<file path="config.mk">
export PLATFORM = ihp-sg13g2
export DESIGN_NAME = fg_sampler_ctrl_flat
export DESIGN_NICKNAME = d
export VERILOG_FILES = /design/src/rtl/fg_sampler_ctrl_if.sv /design/src/rtl/fg_sampler_ctrl.sv /design/src/flat_wrapper.sv
export SDC_FILE = /design/constraint.sdc
export NUM_CORES = 1
export LEC_CHECK = 0
export BUFFER_PORTS_ARGS = -buffer_cell sg13g2_buf_1
export CORE_MARGIN = 17
export CORE_UTILIZATION = 58
export CTS_BUF_LIST = sg13g2_buf_8
export CTS_CLUSTER_DIAMETER = 100
export DETAILED_ROUTE_END_ITERATION = 12
export PLACE_DENSITY_LB_ADDON = 0.3
export SYNTH_ARGS = -nofsm -noshare
export SYNTH_HDL_FRONTEND = slang
export SYNTH_SLANG_ARGS = --single-unit
</file>
<file path="constraint.sdc">
create_clock -name clk -period 3.55 [get_ports clk]
set_input_delay 0.71 -clock clk [delete_from_list [all_inputs] [get_ports clk]]
set_output_delay 0.71 -clock clk [all_outputs]
set_load 0.01 [all_outputs]
</file>
<file path="src/rtl/fg_sampler_ctrl_if.sv">
// fg_sampler_ctrl_if: keygen/sampler/coef-RAM bundle
// master = keygen top + sampler side, slave = sequencer
interface fg_sampler_ctrl_if #(
   parameter int LOGN   = 9,
   parameter int COEF_W = 8
);
   logic              start;
   logic              abort;
   logic              busy;
   logic              done;
   logic              gauss_ena;
   logic              gauss_val_valid;
   logic [31:0]       gauss_val;
   logic              coef_we;
   logic              coef_sel;
   logic [LOGN-1:0]   coef_addr;
   logic [COEF_W-1:0] coef_data;

   modport master (
      output start, abort,
      output gauss_val_valid, gauss_val,
      input  busy, done, gauss_ena,
      input  coef_we, coef_sel,
      input  coef_addr, coef_data
   );

   modport slave (
      input  start, abort,
      input  gauss_val_valid, gauss_val,
      output busy, done, gauss_ena,
      output coef_we, coef_sel,
      output coef_addr, coef_data
   );
endinterface

</file>
<file path="src/rtl/fg_sampler_ctrl.sv">
// fg_sampler_ctrl: fills f then g from the Gaussian sampler
// Option FG_SAMPLER_STATS_EN adds rej_cnt (rejected-sample count)
module fg_sampler_ctrl #(
   parameter int LOGN   = 9,
   parameter int COEF_W = 8
) (
   input  logic clk,
   input  logic rst_n,
   fg_sampler_ctrl_if.slave bus
`ifdef FG_SAMPLER_STATS_EN
   ,
   output logic [15:0] rej_cnt
`endif
);

   function automatic int max_bits(input int l);
      case (l)
         6, 7:    max_bits = 7;
         8, 9:    max_bits = 6;
         10:      max_bits = 5;
         default: max_bits = 8;
      endcase
   endfunction

   localparam int BITS = max_bits(LOGN);
   localparam int LIM1 = (1 << (BITS - 1)) - 1;
   localparam logic [LOGN-1:0] IDX_LAST =
      LOGN'((1 << LOGN) - 1);

   typedef enum logic [1:0] {
      IDLE, GEN_F, GEN_G, FIN
   } state_t;

   state_t            state_q, state_d;
   logic [LOGN-1:0]   idx_q, idx_d;
   logic              mod2_q, mod2_d;
   logic              busy_q, busy_d;
   logic              done_q, done_d;
   logic              ena_q, ena_d;
   logic              we_q, we_d;
   logic              sel_q, sel_d;
   logic [LOGN-1:0]   addr_q, addr_d;
   logic [COEF_W-1:0] data_q, data_d;

   logic signed [31:0] s;
   logic               in_bnd;
   logic               in_gen;
   logic               last;
   logic               acc;

   assign s      = signed'(bus.gauss_val);
   assign in_bnd = (s >= -LIM1) && (s <= LIM1);
   assign in_gen = (state_q == GEN_F) ||
                   (state_q == GEN_G);
   assign last   = (idx_q == IDX_LAST);
   // last slot only takes a sample that makes the sum odd
   assign acc    = in_gen && bus.gauss_val_valid &&
                   in_bnd &&
                   (!last || (mod2_q ^ s[0]));

   // next state, index/parity tracking, registered outputs
   always_comb begin
      state_d = state_q;
      idx_d   = idx_q;
      mod2_d  = mod2_q;
      unique case (state_q)
         IDLE: begin
            if (bus.start) begin
               state_d = GEN_F;
               idx_d   = '0;
               mod2_d  = 1'b0;
            end
         end
         GEN_F, GEN_G: begin
            if (acc) begin
               if (last) begin
                  state_d = (state_q == GEN_F) ?
                            GEN_G : FIN;
                  idx_d   = '0;
                  mod2_d  = 1'b0;
               end else begin
                  idx_d  = idx_q + 1'b1;
                  mod2_d = mod2_q ^ s[0];
               end
            end
         end
         FIN:     state_d = IDLE;
         default: state_d = IDLE;
      endcase
      if (bus.abort) begin
         state_d = IDLE;
         idx_d   = '0;
         mod2_d  = 1'b0;
      end

      busy_d = (state_d != IDLE);
      ena_d  = (state_d == GEN_F) ||
               (state_d == GEN_G);
      done_d = (state_q == FIN) && !bus.abort;
      we_d   = acc;
      sel_d  = acc ? (state_q == GEN_G) : sel_q;
      addr_d = acc ? idx_q : addr_q;
      data_d = acc ? s[COEF_W-1:0] : data_q;
   end

   // state and output registers
   always_ff @(posedge clk or negedge rst_n) begin
      if (!rst_n) begin
         state_q <= IDLE;
         idx_q   <= '0;
         mod2_q  <= 1'b0;
         busy_q  <= 1'b0;
         done_q  <= 1'b0;
         ena_q   <= 1'b0;
         we_q    <= 1'b0;
         sel_q   <= 1'b0;
         addr_q  <= '0;
         data_q  <= '0;
      end else begin
         state_q <= state_d;
         idx_q   <= idx_d;
         mod2_q  <= mod2_d;
         busy_q  <= busy_d;
         done_q  <= done_d;
         ena_q   <= ena_d;
         we_q    <= we_d;
         sel_q   <= sel_d;
         addr_q  <= addr_d;
         data_q  <= data_d;
      end
   end

   assign bus.busy      = busy_q;
   assign bus.done      = done_q;
   assign bus.gauss_ena = ena_q;
   assign bus.coef_we   = we_q;
   assign bus.coef_sel  = sel_q;
   assign bus.coef_addr = addr_q;
   assign bus.coef_data = data_q;

`ifdef FG_SAMPLER_STATS_EN
   logic        rej;
   logic        start_acc;
   logic [15:0] rej_q;

   assign rej       = in_gen && bus.gauss_val_valid && !acc;
   assign start_acc = (state_q == IDLE) && bus.start &&
                      !bus.abort;

   // saturating reject counter, cleared by an accepted start
   always_ff @(posedge clk or negedge rst_n) begin
      if (!rst_n)
         rej_q <= '0;
      else if (start_acc)
         rej_q <= '0;
      else if (rej && (rej_q != 16'hFFFF))
         rej_q <= rej_q + 16'd1;
   end

   assign rej_cnt = rej_q;
`endif

endmodule

</file>
<file path="src/flat_wrapper.sv">
// flat-port wrapper written by rule: the top's interface ports become plain ports
module fg_sampler_ctrl_flat 
#(
   parameter int LOGN   = 9,
   parameter int COEF_W = 8
)
  (clk, rst_n, bus_start, bus_abort, bus_gauss_val_valid, bus_gauss_val, bus_busy, bus_done, bus_gauss_ena, bus_coef_we, bus_coef_sel, bus_coef_addr, bus_coef_data);
  fg_sampler_ctrl_if #(.LOGN(LOGN), .COEF_W(COEF_W)) bus_i ();
  input  logic clk;
  input  logic rst_n;
  input wire logic [$bits(bus_i.start)-1:0] bus_start;
  input wire logic [$bits(bus_i.abort)-1:0] bus_abort;
  input wire logic [$bits(bus_i.gauss_val_valid)-1:0] bus_gauss_val_valid;
  input wire logic [$bits(bus_i.gauss_val)-1:0] bus_gauss_val;
  output wire logic [$bits(bus_i.busy)-1:0] bus_busy;
  output wire logic [$bits(bus_i.done)-1:0] bus_done;
  output wire logic [$bits(bus_i.gauss_ena)-1:0] bus_gauss_ena;
  output wire logic [$bits(bus_i.coef_we)-1:0] bus_coef_we;
  output wire logic [$bits(bus_i.coef_sel)-1:0] bus_coef_sel;
  output wire logic [$bits(bus_i.coef_addr)-1:0] bus_coef_addr;
  output wire logic [$bits(bus_i.coef_data)-1:0] bus_coef_data;
  assign bus_i.start = bus_start;
  assign bus_i.abort = bus_abort;
  assign bus_i.gauss_val_valid = bus_gauss_val_valid;
  assign bus_i.gauss_val = bus_gauss_val;
  assign bus_busy = bus_i.busy;
  assign bus_done = bus_i.done;
  assign bus_gauss_ena = bus_i.gauss_ena;
  assign bus_coef_we = bus_i.coef_we;
  assign bus_coef_sel = bus_i.coef_sel;
  assign bus_coef_addr = bus_i.coef_addr;
  assign bus_coef_data = bus_i.coef_data;
  fg_sampler_ctrl #(.LOGN(LOGN), .COEF_W(COEF_W)) u_core (.clk(clk), .rst_n(rst_n), .bus(bus_i));
endmodule
</file>
# Yosys cells after proc, flatten, opt, wreduce, memory -nomap -nowiden
# Index checks and enable logic that the tools add are counted.
totals:
  reg_bits: 34
  input_bits: 37
  output_inout_bits: 22
  wordCells: 53
classes:
  add_sub_neg: 1
  n_lt_le_gt_ge: 2
  eq_ne: 8
  bitwise: 1
  reduce_logical: 15
  n_mux: 16
ops:
  columns: ["op", "n"]
  rows:
  - ["$mux W9", 4]
  - ["$ge A32 B6 Y1 const B", 1]
  - ["$le A32 B6 Y1 const B", 1]
  - ["$pmux W9 S2", 1]
  - ["$add A9 B1 Y9 const B", 1]
  - ["$eq A9 B9 Y1 const B", 1]
  - ["$mux W2", 4]
  - ["$eq A2 B2 Y1 const B", 3]
  - ["$pmux W2 S3", 1]
  - ["$logic_and A1 B1 Y1", 5]
  - ["$mux W1", 5]
  - ["$eq A2 B1 Y1 const B", 2]
  - ["$logic_or A1 B1 Y1", 3]
  - ["$ne A3 B2 Y1 const B", 1]
  - ["$ne A3 B3 Y1 const B", 1]
  - ["$reduce_and A3 Y1", 1]
  - ["$reduce_bool A3 Y1", 1]
  - ["$logic_not A1 Y1", 2]
  - ["$logic_not A2 Y1", 1]
  - ["$pmux W1 S2", 1]
  - ["$reduce_bool A2 Y1", 1]
  - ["$reduce_or A2 Y1", 1]
  - ["$xor A1 B1 Y1", 1]

# Depth between registers and ports, before layout
depth:
  depth_word: 10
  ltp_mapped: 8
  mapped_depth_nobuf: 5

# Worst setup path after synthesis
# Ideal clock, no wire load.
synth_timing:
  path_kind: "in2reg"
  start: "in bus_gauss_val[17]"
  end: "reg u_core.state_q[0]"
  t_arrival_ps: 1665
  path_buffers: 1
  slack_ps: 1767
  setup_ps: 118
  required_ps: 3432
  stages: 6
  path_cell_list: "nor4_1 -> nand4_1 -> nor4_2 -> buf_2 -> o21ai_1 -> mux2_1"
synth_between:
  elab_chain_cells: 7
  elab_cells_between_ends: 8
  classes_between: "order compare: 2; mux: 3; reduce/logical: 3"
synth_lines:
  columns: ["item", "line_no", "source"]
  rows:
  - ["from (decl)", "flat_wrapper.sv:14", "input wire logic [$bits(bus_i.gauss_val)-1:0] bus_gauss_val;"]
  - ["$ge A32 B6 Y1 or $le A32 B6 Y1 (tied branches)", "fg_sampler_ctrl.sv:52", "assign in_bnd = (s >= -LIM1) && (s <= LIM1);"]
  - ["$logic_and A1 B1 Y1 *", "fg_sampler_ctrl.sv:52", null]
  - ["$logic_and A1 B1 Y1 *", "fg_sampler_ctrl.sv:57", "assign acc = in_gen && bus.gauss_val_valid &&"]
  - ["$logic_and A1 B1 Y1 *", "fg_sampler_ctrl.sv:58", "in_bnd &&"]
  - ["$mux W2 *", "fg_sampler_ctrl.sv:75", "if (acc) begin"]
  - ["$pmux W2 S3 *", "fg_sampler_ctrl.sv:66", "unique case (state_q)"]
  - ["$mux W2 *", "fg_sampler_ctrl.sv:90", "if (bus.abort) begin"]
  - ["named net u_core.state_d[0]", "fg_sampler_ctrl.sv:34", "state_t state_q, state_d;"]
  - ["to (signal assigned)", "fg_sampler_ctrl.sv:120", "state_q <= state_d;"]
  - ["to (decl)", "fg_sampler_ctrl.sv:34", null]
# The timed path passes the listed nets; every way through them passes the cells marked *.
# A chain may end at the register's enable or synchronous reset.

# Worst setup path after layout
layout_timing:
  start: "in bus_gauss_val[26]"
  end: "reg u_core.addr_q[0] (netlist: u_core.bus.coef_addr[0])"
layout_between:
  elab_chain_cells: 4
  elab_cells_between_ends: 5
  classes_between: "order compare: 2; reduce/logical: 3"
layout_lines:
  columns: ["item", "line_no", "source"]
  rows:
  - ["$ge A32 B6 Y1 or $le A32 B6 Y1 (tied branches)", "fg_sampler_ctrl.sv:52", null]
  - ["$logic_and A1 B1 Y1 *", "fg_sampler_ctrl.sv:52", null]
  - ["$logic_and A1 B1 Y1 *", "fg_sampler_ctrl.sv:57", null]
  - ["$logic_and A1 B1 Y1 *", "fg_sampler_ctrl.sv:58", null]
  - ["to (signal assigned)", "fg_sampler_ctrl.sv:128", "addr_q <= addr_d;"]
  - ["to (decl)", "fg_sampler_ctrl.sv:42", "logic [LOGN-1:0] addr_q, addr_d;"]
# Every way passes the cells marked *; elsewhere a longest branch is shown, timed or not.

==> results.sh <==
export IMPL_status="finished clean"
export IMPL_fin_worst_skew_ns=0.00436
export IMPL_rr_worst_depth=7
export IMPL_cts_clk_slew_worst_paths_ns=0.03
export IMPL_routed_via_count=1641
export IMPL_path_class="primary input to flip-flop"
export IMPL_cap_viol_max_count=0
export IMPL_yosys_most_used_dff="dfrbpq_1"
export IMPL_postSynthCellCount=181
export IMPL_synth_most_common_cell="dfrbpq_1"
export IMPL_synth_warnings=1
export IMPL_cp_end_kind="flip-flop"
export IMPL_synth_common_cells="dfrbpq_1, nand3_1, nand4_1, mux2_1, nor3_1"
export IMPL_clock_latency_ns=0.17
export IMPL_yosysTopAreaCell="dfrbpq_1"
export IMPL_boundaryPins=59
export IMPL_synth_top_area_share_pct=51.3
export IMPL_drcViolationCount=0
export IMPL_synth_comb_area_leader="simple AND/OR/NAND/NOR gates"
export IMPL_drv_fanout=0
export IMPL_post_cts_resized=0
export IMPL_dieArea_mm2=0.0118
export IMPL_setup_viol=0
export IMPL_viasPerCell=6.31
export IMPL_regToRegSetupSlack_ns=1.71
export IMPL_dr_pass1_iters=6
export IMPL_die_y_um=109
export IMPL_cts_sinks=34
export IMPL_ys_ff_latch=34
export IMPL_cts_hold_buf=0
export IMPL_power_leakage_nw=110
export IMPL_port_buffer_count=58
export IMPL_clockRootBuffer="buf_8"
export IMPL_gp_congestion=0.619
export IMPL_diodes=0
export IMPL_die_w_um=109
export IMPL_synth_simple_area_share_pct=28.4
export IMPL_areaGrowthSynthToFinish_pct=20.5
export IMPL_netlist_area_mm2=0.00325
export IMPL_htreeDepth=3
export IMPL_synth_xor_area_share_pct=0.894
export IMPL_grt_total_usage_pct=7.69
export IMPL_avgSynthCellArea_um2=17.9
export IMPL_hold_start="u_core.bus.coef_addr[8]"
export IMPL_drive_above_1_share_pct=4.23
export IMPL_hold_class="flip-flop to flip-flop"
export IMPL_slew_headroom_pct=88.6
export IMPL_muxShareOfSynthArea_pct=8.38
export IMPL_syn_num_nets=218
export IMPL_overflow=0
export IMPL_routed_wl_mm=6.28
export IMPL_required_ns=3.60
export IMPL_hold_depth=2
export IMPL_cts_buffers_inserted=9
export IMPL_synth_compound_area_share_pct=6.54
export IMPL_first_global_vias=1659
export IMPL_core_mm2=0.00534
export IMPL_cp_arrival_ns=2.17
export IMPL_fin_crit_sh_pct=59.7
export IMPL_seq_area_frac_synth_pct=51.3
export IMPL_cp_max_fo=8
export IMPL_worst_hold_slack_ns=0.303
export IMPL_drt_wirelength_per_cell_um=24.2
export IMPL_drt_iter0_drc=97
export IMPL_grt_antenna_before_repair=0
export IMPL_fin_nets=293
export IMPL_r2r_start="u_core.idx_q[4]"
export IMPL_final_cell_area_mm2=0.00391
export IMPL_tritoncts="done"
export IMPL_post_cts_setup_buffers=0
export IMPL_grt_pass1_wl_mm=10.2
export IMPL_antenna_left=0
export IMPL_dpl_hpwl_mm=5.01
export IMPL_std_cell_rows=19
export IMPL_rsz0062_at_grt="no"
export IMPL_p_per_area_mw_per_mm2=216
export IMPL_report_final_slew_viol_count=0
export IMPL_taps=0
export IMPL_fin_crit_ns=2.12
export IMPL_grt_max_degree=9
export IMPL_yosysUniqueCellTypes=26
export IMPL_hold_violations=0
export IMPL_ir_drop_mv=1.67
export IMPL_rr_endpoint="u_core.bus.coef_addr[0]"
export IMPL_post_synth_main_area_contributors="dfrbpq_1, mux2_1, nand4_1"
export IMPL_max_freq_ghz=0.472
export IMPL_hold_path_end="u_core.bus.coef_addr[8]"
export IMPL_tightestPinTransition_ns=0.287
export IMPL_p_total_mw=0.847
export IMPL_tns_ns=0
export IMPL_clock_path_buffers=2
export IMPL_fin_cells=260
export IMPL_dpl_cell_area_mm2=0.00367
export IMPL_start_util_pct=60.8
export IMPL_place_inst=245
export IMPL_start_kind="primary input"
[worst max-delay path, stage by stage]
cell and delay, ns:
buf_1 0.07, nand4_1 0.13, nor4_1 0.29, and4_1 0.34
nor2_2 0.12, buf_1 0.15, buf_1 0.19, mux2_1 0.17
[where the power goes]
| group | internal [mW] | total (mW) | switching [mW] |
|---|---|---|---|
| clock | 0.191 | 0.294 | 0.104 |
| combinational | 0.0122 | 0.0327 | 0.0204 |
| sequential | 0.519 | 0.520 | 0.000485 |
| total | 0.722 | 0.847 | 0.124 |
[final cells by class]
type / instances / area [µm²]
Sequential cell: 34 / 1670
Inverter: 7 / 38.1
Clock buffer: 9 / 212
Clock inverter: 6 / 32.7
Multi-Input combinational cell: 131 / 1440
Fill cell: 239 / 1430
Timing Repair Buffer: 73 / 530
[state kept, by name (all words and copies together), names as in the netlist]
register and count:
u_core.state_q 2, u_core.bus.coef_we 1, u_core.bus.coef_sel 1, u_core.bus.done 1, u_core.mod2_q 1, u_core.bus.gauss_ena 1, u_core.bus.busy 1, u_core.bus.coef_data 8
u_core.idx_q 9, u_core.bus.coef_addr 9
[metal layers]
metal / routed length (µm) / track usage, % / up-vias
Metal1: - / - / 867
Metal2: 3210 / 19.5 / 708
Metal3: 2780 / 12.2 / 62
Metal4: 282 / 0 / 4
Metal5: 20 / 0 / -
[worst max path at each step]
| stage | from | end | slack [ns] |
|---|---|---|---|
| floorplan | bus_gauss_val[17] | u_core.state_q[0] | 1.77 |
| detailed placement | bus_gauss_val[4] | u_core.bus.coef_addr[0] | 1.25 |
| global route | bus_gauss_val[26] | u_core.bus.coef_addr[0] | 1.27 |
| finish | bus_gauss_val[26] | u_core.bus.coef_addr[0] | 1.43 |
| CTS | bus_gauss_val[4] | u_core.bus.coef_addr[0] | 1.42 |
| global placement | bus_gauss_val[26] | u_core.bus.coef_addr[7] | 1.29 |
[per-stage QoR]
stage	worst slack (ns)	utilization [%]
floorplan	1.77	-
global placement	1.29	68.7
detailed placement	1.25	68.7
CTS	1.42	73.2
global route	1.27	73.2
finish	1.43	73.2
[cells in the final DEF, fill, tap and decap left out, types with 2 or more instances in the layout]
cell type	count
a21o_1	4
a21oi_1	3
and4_1	3
buf_1	73
buf_8	9
dfrbpq_1	34
inv_1	13
mux2_1	15
nand2_1	5
nand2b_1	3
nand3_1	22
nand4_1	22
nor2_1	7
nor3_1	13
nor4_1	10
o21ai_1	12
or2_1	3
or4_1	2
xor2_1	2
[kinds of logic after synthesis]
group                     count (synthesis)
buffers and inverters                    16
xor gates and xnor gates                  2
DFF                                      34
and+or+nand+nor                          93
muxes                                    15
AOI/OAI and AO/OA                        21
(Power assumes the default switching activity.)
